--- config.mk ---
export PLATFORM = ihp-sg13g2
export DESIGN_NAME = vend_controller_flat
export DESIGN_NICKNAME = d
export VERILOG_FILES = /design/src/rtl/vend_controller_if.sv /design/src/rtl/vend_controller.sv /design/src/flat_wrapper.sv
export SDC_FILE = /design/constraint.sdc
export NUM_CORES = 1
export LEC_CHECK = 0
export ABC_AREA = 1
export BUFFER_PORTS_ARGS = -buffer_cell sg13g2_buf_2
export CORE_AREA = 30 30 96 99
export DETAILED_ROUTE_END_ITERATION = 8
export DIE_AREA = 0 0 126 129
export PLACE_DENSITY = 0.71
export SYNTH_ARGS = -nofsm -noshare
export SYNTH_HDL_FRONTEND = slang
export SYNTH_SLANG_ARGS = --single-unit
--- constraint.sdc ---
create_clock -name clk -period 2.11 [get_ports clk]
set_input_delay 0.3165 -clock clk [delete_from_list [all_inputs] [get_ports clk]]
set_output_delay 0.3165 -clock clk [all_outputs]
set_load 0.05 [all_outputs]
--- src/rtl/vend_controller_if.sv ---
`default_nettype none
// ============================================================================
//  Module   : vend_controller_if
//  Brief    : Coin-detector / ejector bundle for the vending controller.
//  Revision : 1.0 - initial release
// ============================================================================
interface vend_controller_if #(
    parameter int CREDIT_W = 8
);
    logic                nickelDetected;
    logic                dimeDetected;
    logic                quarterDetected;
    logic                cancel;
    logic                dispense;
    logic                dimeOut;
    logic                nickelOut;
    logic [CREDIT_W-1:0] credit;
    logic                busy;
    logic                fault;

    modport master (
        output nickelDetected, dimeDetected, quarterDetected, cancel,
        input  dispense, dimeOut, nickelOut, credit, busy, fault
    );

    modport slave (
        input  nickelDetected, dimeDetected, quarterDetected, cancel,
        output dispense, dimeOut, nickelOut, credit, busy, fault
    );
endinterface
`default_nettype wire

--- src/rtl/vend_controller.sv ---
`default_nettype none
// ============================================================================
//  Module   : vend_controller
//  Brief    : Credit accumulator, parametrised-price vend and paced change payout.
//  Revision : 1.0 - initial release
// ============================================================================
module vend_controller #(
    parameter int PRICE    = 35,
    parameter int CREDIT_W = 8,
    parameter int GAP      = 4
) (
    input  wire logic         clk,
    input  wire logic         reset,
    vend_controller_if.slave  bus
);
    localparam int                  c_CNT_W = (GAP > 1) ? $clog2(GAP) : 1;
    localparam logic [CREDIT_W-1:0] c_PRICE = CREDIT_W'(PRICE);
    localparam logic [CREDIT_W-1:0] c_SAT   = {CREDIT_W{1'b1}};

    typedef enum logic [0:0] {
        COLLECT = 1'b0,
        PAYOUT  = 1'b1
    } state_t;

    state_t              r_state;
    logic [CREDIT_W-1:0] r_credit;
    logic [c_CNT_W-1:0]  r_gap_cnt;
    logic                r_dispense;
    logic                r_dime_out;
    logic                r_nickel_out;
    logic                r_busy;
    logic                r_fault;

    logic [CREDIT_W-1:0] w_coin_val;
    logic                w_multi;
    logic                w_dime_pulse;
    logic                w_nickel_pulse;
    logic [CREDIT_W-1:0] w_base;
    logic [CREDIT_W:0]   w_sum;
    logic                w_sat;
    logic [CREDIT_W-1:0] w_new;

    // Change is taken out before the incoming coin is added, so a coin
    // arriving on a pulse cycle is simply refunded later.
    always_comb begin
        w_coin_val     = '0;
        w_dime_pulse   = 1'b0;
        w_nickel_pulse = 1'b0;
        w_base         = r_credit;
        if (bus.quarterDetected)      w_coin_val = CREDIT_W'(25);
        else if (bus.dimeDetected)    w_coin_val = CREDIT_W'(10);
        else if (bus.nickelDetected)  w_coin_val = CREDIT_W'(5);
        w_multi = (bus.quarterDetected & bus.dimeDetected)
                | (bus.quarterDetected & bus.nickelDetected)
                | (bus.dimeDetected    & bus.nickelDetected);
        if (r_state == PAYOUT && r_gap_cnt == '0) begin
            if (r_credit >= CREDIT_W'(10)) begin
                w_dime_pulse = 1'b1;
                w_base       = r_credit - CREDIT_W'(10);
            end else if (r_credit == CREDIT_W'(5)) begin
                w_nickel_pulse = 1'b1;
                w_base         = '0;
            end
        end
        w_sum = {1'b0, w_base} + {1'b0, w_coin_val};
        w_sat = w_sum[CREDIT_W];
        w_new = w_sat ? c_SAT : w_sum[CREDIT_W-1:0];
    end

    always_ff @(posedge clk or posedge reset) begin
        if (reset) begin
            r_state      <= COLLECT;
            r_credit     <= '0;
            r_gap_cnt    <= '0;
            r_dispense   <= 1'b0;
            r_dime_out   <= 1'b0;
            r_nickel_out <= 1'b0;
            r_busy       <= 1'b0;
            r_fault      <= 1'b0;
        end else begin
            r_dispense   <= 1'b0;
            r_dime_out   <= 1'b0;
            r_nickel_out <= 1'b0;
            if (w_multi || w_sat) r_fault <= 1'b1;
            case (r_state)
                COLLECT: begin
                    r_gap_cnt <= '0;
                    if (w_new >= c_PRICE) begin
                        r_dispense <= 1'b1;
                        r_credit   <= w_new - c_PRICE;
                        if (w_new != c_PRICE) begin
                            r_state <= PAYOUT;
                            r_busy  <= 1'b1;
                        end
                    end else if (bus.cancel && w_new != '0) begin
                        r_credit <= w_new;
                        r_state  <= PAYOUT;
                        r_busy   <= 1'b1;
                    end else begin
                        r_credit <= w_new;
                    end
                end
                PAYOUT: begin
                    // Leave one cycle after the last pulse so busy spans it.
                    if (r_credit == '0 && w_coin_val == '0) begin
                        r_state   <= COLLECT;
                        r_busy    <= 1'b0;
                        r_gap_cnt <= '0;
                    end else begin
                        r_credit     <= w_new;
                        r_dime_out   <= w_dime_pulse;
                        r_nickel_out <= w_nickel_pulse;
                        r_gap_cnt    <= (r_gap_cnt == c_CNT_W'(GAP - 1)) ? '0
                                      : r_gap_cnt + c_CNT_W'(1);
                    end
                end
                default: r_state <= COLLECT;
            endcase
        end
    end

    assign bus.dispense  = r_dispense;
    assign bus.dimeOut   = r_dime_out;
    assign bus.nickelOut = r_nickel_out;
    assign bus.credit    = r_credit;
    assign bus.busy      = r_busy;
    assign bus.fault     = r_fault;
endmodule
`default_nettype wire

--- src/flat_wrapper.sv ---
// flat-port wrapper written by rule: the top's interface ports become plain ports
module vend_controller_flat 
#(
    parameter int PRICE    = 35,
    parameter int CREDIT_W = 8,
    parameter int GAP      = 4
)
  (clk, reset, bus_nickelDetected, bus_dimeDetected, bus_quarterDetected, bus_cancel, bus_dispense, bus_dimeOut, bus_nickelOut, bus_credit, bus_busy, bus_fault);
  vend_controller_if #(.CREDIT_W(CREDIT_W)) bus_i ();
  input  wire logic clk;
  input  wire logic reset;
  input wire logic [$bits(bus_i.nickelDetected)-1:0] bus_nickelDetected;
  input wire logic [$bits(bus_i.dimeDetected)-1:0] bus_dimeDetected;
  input wire logic [$bits(bus_i.quarterDetected)-1:0] bus_quarterDetected;
  input wire logic [$bits(bus_i.cancel)-1:0] bus_cancel;
  output wire logic [$bits(bus_i.dispense)-1:0] bus_dispense;
  output wire logic [$bits(bus_i.dimeOut)-1:0] bus_dimeOut;
  output wire logic [$bits(bus_i.nickelOut)-1:0] bus_nickelOut;
  output wire logic [$bits(bus_i.credit)-1:0] bus_credit;
  output wire logic [$bits(bus_i.busy)-1:0] bus_busy;
  output wire logic [$bits(bus_i.fault)-1:0] bus_fault;
  assign bus_i.nickelDetected = bus_nickelDetected;
  assign bus_i.dimeDetected = bus_dimeDetected;
  assign bus_i.quarterDetected = bus_quarterDetected;
  assign bus_i.cancel = bus_cancel;
  assign bus_dispense = bus_i.dispense;
  assign bus_dimeOut = bus_i.dimeOut;
  assign bus_nickelOut = bus_i.nickelOut;
  assign bus_credit = bus_i.credit;
  assign bus_busy = bus_i.busy;
  assign bus_fault = bus_i.fault;
  vend_controller #(.PRICE(PRICE), .CREDIT_W(CREDIT_W), .GAP(GAP)) u_core (.clk(clk), .reset(reset), .bus(bus_i));
endmodule
# Yosys cells after proc, flatten, opt, wreduce, memory -nomap -nowiden
# Index checks and enable logic that the tools add are counted.
classes:
  add_sub_neg: 4
  order_cmp: 2
  eq_ne: 7
  muxes: 34
  bitwise: 6
  n_reduce_logical: 9
op_table:
  columns: ["cell", "n"]
  rows:
  - ["2-to-1 mux 8 bit", 8]
  - ["2-to-1 mux 1 bit", 19]
  - ["zero test 8 bit", 2]
  - ["one-hot mux 8 bit (2 select lines)", 1]
  - ["adder 8 x 8 -> 9 bit", 1]
  - ["equality test 8 x 3 -> 1 bit (second input constant)", 1]
  - ["greater-or-equal comparator 8 x 4 -> 1 bit (second input constant)", 1]
  - ["greater-or-equal comparator 8 x 6 -> 1 bit (second input constant)", 1]
  - ["!= test 8 x 6 -> 1 bit (second input constant)", 1]
  - ["nonzero test 8 bit", 1]
  - ["subtractor 8 x 4 -> 8 bit (second input constant)", 1]
  - ["subtractor 8 x 6 -> 8 bit (second input constant)", 1]
  - ["2-to-1 mux 2 bit", 2]
  - ["!= test 2 bit (second input constant)", 2]
  - ["one-hot mux 1 bit (2 select lines)", 2]
  - ["one-hot mux 2 bit (2 select lines)", 1]
  - ["bitwise AND 1 bit", 3]
  - ["logical AND 1 bit", 3]
  - ["2-to-1 mux 3 bit", 1]
  - ["!= test 3 x 1 -> 1 bit (second input constant)", 1]
  - ["!= test 3 bit (second input constant)", 1]
  - ["AND reduction 3 bit", 1]
  - ["adder 2 x 1 -> 2 bit (second input constant)", 1]
  - ["equality test 2 bit (second input constant)", 1]
  - ["other kinds (4)", 5]
word_totals:
  reg_bits: 16
  in_bits: 6
  output_inout_bits: 13
  wordCells: 70

# Depth between registers and ports, before layout
# Gate-level depths: netlist of run 1.
depth:
  depth_word: 11
  ltp_mapped: 25
  depth_no_buf: 24

# Least setup slack after synthesis of run 1
# No wires, ideal clock.
synth_timing:
  path_type: "reg2reg"
  from: "reg u_core.r_credit[1], in the netlist u_core.bus.credit[1]"
  to: "reg u_core.r_credit[2], in the netlist u_core.bus.credit[2]"
  setup_ns: 0.119
  arrival_time_ns: 1.971
  t_required_ns: 1.991
  slack_ns: 0.020
  stages_incl_launch_ff: 26
  path_buffers: 1
  period_less_slack_ns: 2.090
  path_cell_list: "dfrbpq_1 > nor2_2 > nor2b_1 > nor2_2 > nor2b_2 > nand2_2 > nand2b_2 > nor2b_2 > nor2b_2 > o21ai_1 > nand2_1 > nand2_2 > nand2_2 > nand2_2 > nand4_1 > buf_4 > nand2b_2 > nand2_2 > nand2_2 > nand2_2 > nand2_2 > nand2_2 > inv_4 > nand2_2 > nand2_2 > nand2_2"
synth_via:
  elab_chain_cells: 9
  elab_cells_between_ends: 16
  classes_between: "3 x add/sub; 2 x order compare; 2 x eq/ne; 7 x mux; 2 x reduce/logical"
synth_lines:
  columns: ["element", "line_no", "text"]
  rows:
  - ["from (decl)", "vend_controller.sv:26", "logic [CREDIT_W-1:0] r_credit;"]
  - ["from (signal assigned)", "vend_controller.sv:90", "r_credit <= w_new - c_PRICE;"]
  - ["from (signal assigned)", "vend_controller.sv:96", "r_credit <= w_new;"]
  - ["from (signal assigned)", "vend_controller.sv:100", "r_credit <= w_new;"]
  - ["branches (longest 9 deep; another with adder 8 x 8 -> 9 bit)", null, null]
# Several ways; the timed one is not identified. The select of a mux whose other input is x is not followed.
# A chain may end at the register's enable or synchronous reset.

# Final worst setup path of run 1
# Ends and elaborated chain as after synthesis.

==> results of run 1 <==
metrics by stage:
stage	TNS, ns	std cells	power [W]
2_1_floorplan	0	164	0.00146
3_3_place_gp	-0.0126	196	0.00171
3_5_place_dp	-0.547	196	0.00175
4_1_cts	-0.00827	218	0.00194
5_1_grt	-2.06	227	0.00216
6_report	-0.0200	227	0.00201
power groups by stage:
stage               Combinational, W  Clock, W  Sequential [W]
global placement             0.00108         0        0.000626
CTS                          0.00120  0.000114        0.000629
finish                       0.00127  0.000109        0.000638
global route                 0.00139  0.000129        0.000644
detailed placement           0.00112         0        0.000630
floorplan                   0.000716         0        0.000745
layer usage:
layer / part of all wire / global-route usage / routed length (um)
Metal2: 0.60 / 0.103 / 2660
Metal3: 0.36 / 0.0514 / 1590
Metal4: 0.035 / 0.00353 / 156
Metal5: 0.0027 / 0 / 12
cells in the mapped netlist, drive strengths merged:
library cell / n / area, um^2
nand2: 39 / 334
xor2: 2 / 29.0
nor2: 20 / 171
a21oi: 8 / 83.5
o21ai: 8 / 72.6
nor3: 5 / 59.9
buf: 1 / 14.5
inv: 29 / 171
and2: 1 / 9.07
xnor2: 9 / 131
nand3: 7 / 63.5
dfrbpq: 16 / 784
nand2b: 4 / 52.6
nand4: 6 / 65.3
nor2b: 9 / 92.5
registers in the layout, summed over array words and instances, names as in the netlist:
register	cells
u_core.bus.fault	1
u_core.bus.busy	1
u_core.bus.dispense	1
u_core.bus.credit	8
u_core.r_gap_cnt	2
u_core.bus.nickelOut	1
u_core.bus.dimeOut	1
u_core.r_state	1
repair_timing:
action | in CTS | in global routing
gates resized for setup | 6 | 8
pin swaps | 9 | 12
endpoints found under the hold margin | 0 | 0
setup buffers | 17 | 10
endpoints found under the setup margin | 8 | 11
worst paths after layout:
check	cells past startpoint	startpoint	endpoint	slack [ns]
max	24	u_core.bus.credit[1]	u_core.bus.credit[2]	-0.02
min	2	u_core.bus.busy	u_core.bus.busy	0.31
max reg2reg	24	u_core.bus.credit[1]	u_core.bus.credit[2]	-0.02
min reg2reg	2	u_core.bus.busy	u_core.bus.busy	0.31
max in group asynchronous	3	reset	u_core.r_state	1.45
min in group asynchronous	2	reset	u_core.bus.nickelOut	0.40
final cells by class:
type / count / area (um^2) / area share
Clock buffer: 5 / 45.4 / 0.0171
Multi-Input combinational cell: 118 / 1180 / 0.443
Sequential cell: 16 / 800 / 0.301
Inverter: 29 / 171 / 0.0641
Timing Repair Buffer: 59 / 464 / 0.175
cells by family after synthesis:
group	after synthesis	share of synthesized area
AO/OA/AOI/OAI	16	0.0732
XOR/XNOR	11	0.0749
buffers and inverters	30	0.0868
flip-flops	16	0.368
AND/OR/NAND/NOR	91	0.397
worst reg2reg max path, delay by kind of cell, from the launching register on:
family	cells	stage delay (ns)
AOI/OAI and AO/OA	1	0.09
buffers and inverters	4	0.31
DFF	1	0.21
and+or+nand+nor	19	1.41
==> flow_summary.yaml, run 1 <==
status:
  violations: "negative setup slack"
  outcome: "finished, violations left"
setup_path:
  path_buf_inv: 4
  startpoint_type: "register"
  path_delay_family: "simple AND/OR/NAND/NOR gates"
  cp_common_cell: "nand2_2"
  path_cells: "inv_1 > nand4_1 > nor3_2 > inv_1 > nand2_1 > nor2b_2 > nor2b_2 > o21ai_1 > nand2_1 > nand2_2 > nand2_2 > nand2_2 > nand4_1 > buf_2 > nand3_1 > nor2b_2 > nand2_2 > nand2_2 > nand2_2 > nand2_2 > inv_4 > nand2_2 > nand2_2 > nand2_2"
  arrival_ns: 2.19
  end_kind: "register"
  critPathKind: "register to register"
  critical_path.max_fanout: 6
  max_stage_delay_ns: 0.21
  crit_slowest_cell: "dfrbpq_2"
  worstPathRequired_ns: 2.17
timing:
  maxSlewViolCount: 0
  hold_viol: 0
  fin_skew_ns: 0.00890
  rsz0062_at_grt: "true"
  slew_headroom: 0.923
  tightest_slew_ns: 0.192
  period_share: 1.01
  max_freq_mhz: 470
  setup_slack_ns: -0.0171
  fin_crit_ns: 2.13
  whs_ns: 0.306
  drv_fanout: 0
  setup_violations: 2
clock_network:
  cts_root_buf: "buf_2"
  cts_made_buffers: 5
  cts_tree: "built"
  path_clk_slew_ns: 0.05
  htreeDepth: 2
  insertion_delay_ns: 0.19
  cts_buffer_depth: 2
  cts_sinks: 16
  holdBufCountCts: 0
logic_synthesis:
  synthesis.nets: 170
  synth.distinct_cells: 23
  synthCells: 164
  synth_area_per_cell_um2: 13.0
  netlist_area_um2: 2130
  ys_seq_area_frac: 0.368
  synth-seq-cells: 16
  ys_warn_count: 1
global_route:
  track_usage: 0.0378
  grt_pass1_wl_mm: 6.70
  grt-ovfl-total: 0
  grt_pass1_vias: 1131
  antenna_found_initial: 0
  grt_max_degree: 8
finish:
  drive_gt1_frac: 0.317
  final_cell_mix: "39 x buf_1, 26 x inv_1, 25 x nand2_1, 25 x buf_2, 14 x nand2_2"
  areaGrowthSynthToFinish_pct: 24.8
  n_antenna_cell: 0
  final_common_cell: "buf_1"
  final_util: 0.594
  nFillCells: 248
  postLayoutCellArea_um2: 2660
  nets: 235
power:
  clock_power_share: 0.054
  intPower_w: 0.00115
  p_comb_frac: 0.629
  p_switching_w: 0.000868
  leakage_nw: 129
  seqPwrFrac: 0.317
  power_density_nw_per_um2: 757
  peakVddDrop_mv: 9.14
  switching_share: 0.431
place:
  pre_cts_slack_ns: -0.0962
  gp_congestion: 0.503
  postPlaceCellArea_um2: 2390
  io_buffers: 18
  dp_hpwl_mm: 3.48
die:
  core_area_um2: 4470
  start_util: 0.476
  row_count: 18
  fp.dieW_um: 126
  die-area_um2: 16300
  tap-cell-count: 0
  die_h_um: 129
  io_pins: 19
route:
  detail_route.wl_per_cell_um: 19.5
  route.detailed.drc: 0
  routed_wirelength_mm: 4.42
  via_per_inst: 5.33
  vias: 1210
  drtIter0Drc: 76
  ant_nets: 0
  dr.pass1.iters: 4
run:
  drv_cap: 0
hold_path:
  min_path_type: "register to register"
Note: power is estimated with default switching activity, not from simulation.
==> run 2: changes to the inputs <==
--- a/config.mk
+++ b/config.mk
@@ -10,6 +10,7 @@
 export CORE_AREA = 30 30 96 99
 export DETAILED_ROUTE_END_ITERATION = 8
 export DIE_AREA = 0 0 126 129
+export MAX_ROUTING_LAYER = Metal4
 export PLACE_DENSITY = 0.71
 export SYNTH_ARGS = -nofsm -noshare
 export SYNTH_HDL_FRONTEND = slang
==> constraint.sdc (replaced) <==
create_clock -name clk -period 2.11 [get_ports clk]
set_input_delay 0.3165 -clock clk [delete_from_list [all_inputs] [get_ports clk]]
set_output_delay 0.3165 -clock clk [all_outputs]
set_load 0.01 [all_outputs]
==> flow_summary.yaml, run 2 (same netlist as run 1, synthesis figures left out) <==
timing:
  max_freq_mhz: 477
  fin_skew_ns: 0.00933
  hold_viol: 0
  drv_fanout: 0
  maxSlewViolCount: 0
  period_share: 0.994
  rsz0062_at_grt: "true"
  setup_violations: 0
  slew_headroom: 0.923
  tightest_slew_ns: 0.194
  timing.setup.tns_ns: 0
  fin_crit_ns: 2.10
global_route:
  grt_max_degree: 8
  grt-ovfl-total: 0
  grt_pass1_wl_mm: 6.74
  track_usage: 0.0525
  grt_pass1_vias: 1126
  antenna_found_initial: 0
place:
  gp_congestion: 0.607
  io_buffers: 18
  dp_hpwl_mm: 3.48
hold_path:
  min_to: "u_core.bus.busy"
  min_path_type: "register to register"
  hold_start: "u_core.bus.busy"
  min_path_cells: 2
finish:
  largest_reg_flops: 8
  areaGrowthSynthToFinish_pct: 25.5
  final_common_cell: "buf_1"
  ff_latch_area_um2: 800
  drive_gt1_frac: 0.319
  multi_input_area_um2: 1180
  n_antenna_cell: 0
  nFillCells: 252
  final_cell_mix: "41 x buf_1, 25 x inv_1, 25 x buf_2"
  nets: 237
  final_util: 0.598
clock_network:
  cts_root_buf: "buf_2"
  path_clk_slew_ns: 0.05
  insertion_delay_ns: 0.19
  cts_sinks: 16
  cts_made_buffers: 5
  cts_buffer_depth: 2
  holdBufCountCts: 0
  cts_tree: "built"
  htreeDepth: 2
setup_path:
  critPathKind: "register to register"
  r2r_start: "u_core.bus.credit[1]"
  critical_path.max_fanout: 6
  startpoint_type: "register"
  end_kind: "register"
  reg2reg_depth: 24
  r2r_end: "u_core.bus.credit[4]"
  arrival_ns: 2.17
  r2r_slack_ns: 0.01
  worstPathRequired_ns: 2.18
route:
  route.detailed.drc: 0
  drtIter0Drc: 68
  detail_route.wl_per_cell_um: 19.3
  ant_nets: 0
  dr.pass1.iters: 4
  vias: 1209
  via_per_inst: 5.28
  routed_wirelength_mm: 4.43
die:
  row_count: 18
  tap-cell-count: 0
  io_pins: 19
  die_h_um: 129
  core_area_um2: 4470
  fp.dieW_um: 126
  start_util: 0.476
  die-area_um2: 16300
power:
  power_density_nw_per_um2: 709
  peakVddDrop_mv: 8.42
  leakage_nw: 127
status:
  outcome: "completed"
run:
  drv_cap: 0
run 2: cell types whose count changed in the layout (fill, tap and decap cells not counted):
cell / before / now
buf_1: 39 / 41
inv_1: 26 / 25
inv_2: 1 / 2
nand2_1: 25 / 24
nand2_2: 14 / 15
nor2b_1: 4 / 5
nor2b_2: 5 / 4
run 2: power breakdown:
group	switching, W	internal (W)
clock network	0.0000638	0.0000467
registers	0.0000583	0.000579
logic	0.000631	0.000518
run 2: per-layer routing:
layer,share of wire,routed length (um),track usage,vias to the layer above
Metal5,0,0,-,-
Metal4,0.049,218,0.00353,0
Metal3,0.36,1590,0.0514,42
Metal2,0.59,2620,0.103,513
Metal1,-,-,-,654
run 2: stage by stage:
| stage | std cells | total power (W) | setup WS (ns) | hold slack [ns] | area [um^2] |
|---|---|---|---|---|---|
| floorplan | 164 | 0.00135 | 0.113 | 0.257 | 2130 |
| global placement | 196 | 0.00159 | -0.00829 | 0.270 | 2390 |
| detailed placement | 196 | 0.00163 | -0.0962 | 0.286 | 2390 |
| CTS | 218 | 0.00183 | -0.00827 | 0.301 | 2580 |
| global route | 229 | 0.00205 | -0.238 | 0.330 | 2680 |
| finish | 229 | 0.00190 | 0.0130 | 0.302 | 2680 |
run 2: worst max-delay path by stage:
stage / startpoint / endpoint / cells after the start
after floorplan: bus_quarterDetected / u_core.bus.credit[2] / 23
after CTS: u_core.bus.credit[7] / u_core.bus.credit[2] / 24
final: u_core.bus.credit[1] / u_core.bus.credit[4] / 24
after global placement: bus_quarterDetected / u_core.bus.credit[2] / 23
after detailed placement: bus_quarterDetected / u_core.bus.credit[2] / 23
after global routing: u_core.bus.credit[6] / u_core.bus.credit[0] / 22
run 2: area by class of cell:
type,instances,share of cell area
Multi-Input combinational cell,118,0.441
Sequential cell,16,0.299
Inverter,29,0.0644
Clock buffer,5,0.0169
Timing Repair Buffer,61,0.179
run 2: critical path, cell delays in order, from the launching register on:
cell	delay, ns
dfrbpq_2	0.22
nor2_2	0.06
nor2b_1	0.10
nor2_2	0.06
nor2b_2	0.07
nand2_2	0.09
nand2b_2	0.03
nor2b_2	0.11
nor2b_2	0.04
o21ai_1	0.12
nand2_1	0.09
nand2_2	0.05
nand2_2	0.05
nand2_2	0.05
nand4_1	0.09
buf_2	0.14
nand2b_2	0.06
nand2_2	0.06
nand2_2	0.05
nand2_2	0.05
nand2_2	0.05
buf_1	0.08
nand4_1	0.12
nand2_1	0.06
nand2_1	0.06
run 2: repair_timing:
item                                   in CTS  in global routing
setup endpoints to repair                   8                 11
pin swaps                                   9                 14
resized for setup                           6                  9
setup buffers                              17                 12
endpoints found under the hold margin       0                  0
==> run 3: changes to the inputs <==
--- a/config.mk
+++ b/config.mk
@@ -6,12 +6,14 @@
 export NUM_CORES = 1
 export LEC_CHECK = 0
 export ABC_AREA = 1
-export BUFFER_PORTS_ARGS = -buffer_cell sg13g2_buf_2
+export BUFFER_PORTS_ARGS = -buffer_cell sg13g2_buf_4
 export CORE_AREA = 30 30 96 99
 export DETAILED_ROUTE_END_ITERATION = 8
 export DIE_AREA = 0 0 126 129
 export MAX_ROUTING_LAYER = Metal4
 export PLACE_DENSITY = 0.71
+export RECOVER_POWER = 25
+export SETUP_SLACK_MARGIN = 0.02
 export SYNTH_ARGS = -nofsm -noshare
 export SYNTH_HDL_FRONTEND = slang
 export SYNTH_SLANG_ARGS = --single-unit
==> flow_summary.yaml, run 3 (same netlist as run 1, synthesis figures left out) <==
status:
  outcome: "finished, violations left"
  violations: "negative setup slack"
route:
  drtIter0Drc: 49
  dr_wl_metal3_mm: 1.64
  route.detailed.drc: 0
  wl_metal4_um: 188
  detail_route.wl_per_cell_um: 19.5
  vias: 1232
  drt-metal2-wl_mm: 2.67
  ant_nets: 0
  routed_wirelength_mm: 4.50
  dr.pass1.iters: 4
  via_per_inst: 5.33
die:
  fp.dieW_um: 126
  row_count: 18
  tap-cell-count: 0
  core_area_um2: 4470
  die-area_um2: 16300
  io_pins: 19
  die_h_um: 129
  start_util: 0.476
setup_path:
  arrival_ns: 2.21
  end_kind: "register"
  r2r_slack_ns: -0.03
  critical_path.max_fanout: 7
  startpoint_type: "register"
  critPathKind: "register to register"
  worstPathRequired_ns: 2.18
finish:
  areaGrowthSynthToFinish_pct: 31.7
  n_antenna_cell: 0
  final_common_cell: "buf_1"
  largest_reg_flops: 8
  final_cell_mix: "43 x buf_1, 24 x inv_1, 22 x nand2_1"
  nets: 239
  fin_cells: 231
  drive_gt1_frac: 0.333
  postLayoutCellArea_um2: 2810
place:
  dp_hpwl_mm: 3.50
  io_buffers: 18
  postPlaceCellArea_um2: 2500
  dp.cells: 198
  gp_congestion: 0.608
clock_network:
  cts_root_buf: "buf_2"
  cts_sinks: 16
  insertion_delay_ns: 0.19
  path_clk_slew_ns: 0.05
  cts_buffer_depth: 2
  cts_made_buffers: 5
  holdBufCountCts: 0
  cts_tree: "built"
  htreeDepth: 2
power:
  switching_share: 0.397
  leakage_nw: 123
  peakVddDrop_mv: 6.50
  intPower_w: 0.00119
  seqPwrFrac: 0.324
  power_density_nw_per_um2: 706
  p_comb_frac: 0.619
  p_switching_w: 0.000787
  clock_power_share: 0.057
global_route:
  grt-ovfl-total: 0
  grt_pass1_vias: 1125
  grt_pass1_wl_mm: 6.77
  grt_max_degree: 8
  track_usage: 0.0524
  antenna_found_initial: 0
timing:
  tightest_slew_ns: 0.195
  slew_headroom: 0.922
  max_freq_mhz: 467
  setup_slack_ns: -0.0336
  maxSlewViolCount: 0
  setup_violations: 5
  hold_viol: 0
  rsz0062_at_grt: "true"
  drv_fanout: 0
  fin_crit_ns: 2.14
  fin_skew_ns: 0.00476
  period_share: 1.02
run:
  drv_cap: 0
hold_path:
  min_path_type: "register to register"
[run 3: cell count changes in the layout (fill, tap and decap cells not counted), moves of 2 or more]
cell / previous run / this run
nor2_1: 12 / 9
buf_1: 41 / 43
buf_4: 0 / 17
nor2_2: 8 / 11
nand2_2: 15 / 17
nand2_1: 24 / 22
buf_2: 25 / 7
[run 3: critical path: stages, from the launching register on]
cell and delay [ns]:
dfrbpq_2 0.19, nor2_2 0.07, nand2_2 0.09, buf_1 0.09, nor2_1 0.11, nand3_1 0.11, o21ai_1 0.11, xnor2_1 0.17
nand2_1 0.10, nand2_2 0.05, nand2_2 0.05, nand2_2 0.04, nand4_1 0.10, buf_2 0.16, nand3_1 0.07, nor2b_1 0.06
nand2_2 0.04, nand2_2 0.06, nand2_2 0.06, nand2_2 0.12, inv_4 0.05, nand2_2 0.07, a21oi_2 0.07
[run 3: cell type report]
type | count | area, um^2
clock buffer | 5 | 45.4
fill | 236 | 1670
inverter | 29 | 174
multi-input combinational | 118 | 1200
sequential | 16 | 798
timing repair buffer | 63 | 591
[run 3: per-stage QoR]
stage	hold slack [ns]	total power [W]	setup slack, ns	utilization	TNS (ns)
2_1_floorplan	0.257	0.00135	0.113	-	0
3_3_place_gp	0.271	0.00165	0.0184	0.560	0
3_5_place_dp	0.276	0.00168	-0.0340	0.560	-0.0851
4_1_cts	0.273	0.00185	0.0225	0.590	0
5_1_grt	0.281	0.00212	-0.202	0.627	-1.75
6_report	0.271	0.00198	-0.0336	0.627	-0.114
[run 3: path summary, 6_finish.rpt]
check / startpoint / endpoint / depth (start not counted)
max: u_core.r_gap_cnt[1] / u_core.bus.credit[1] / 22
min: u_core.r_gap_cnt[0] / u_core.r_gap_cnt[0] / 1
max reg2reg: u_core.r_gap_cnt[1] / u_core.bus.credit[1] / 22
min reg2reg: u_core.r_gap_cnt[0] / u_core.r_gap_cnt[0] / 1
max in group asynchronous: reset / u_core.bus.fault / 3
min in group asynchronous: reset / u_core.bus.busy / 2
[run 3: timing repair]
item	4_1_cts	5_1_grt
endpoints found under the setup margin	7	11
gates resized for setup	10	9
endpoints found under the hold margin	0	0
gates cloned	0	0
pin swaps	6	9
setup buffers	9	19
[run 3: per-layer routing]
| metal | global-route usage | share of wire |
|---|---|---|
| Metal2 | 0.106 | 0.59 |
| Metal5 | - | 0 |
| Metal4 | 0 | 0.042 |
| Metal3 | 0.0519 | 0.36 |
[run 3: power by group through the flow]
stage / sequential (W) / combinational (W) / clock (W)
final: 0.000643 / 0.00123 / 0.000112
after global routing: 0.000650 / 0.00135 / 0.000126
after CTS: 0.000640 / 0.00110 / 0.000115
after detailed placement: 0.000634 / 0.00105 / 0
after global placement: 0.000630 / 0.00102 / 0
after floorplan: 0.000632 / 0.000716 / 0
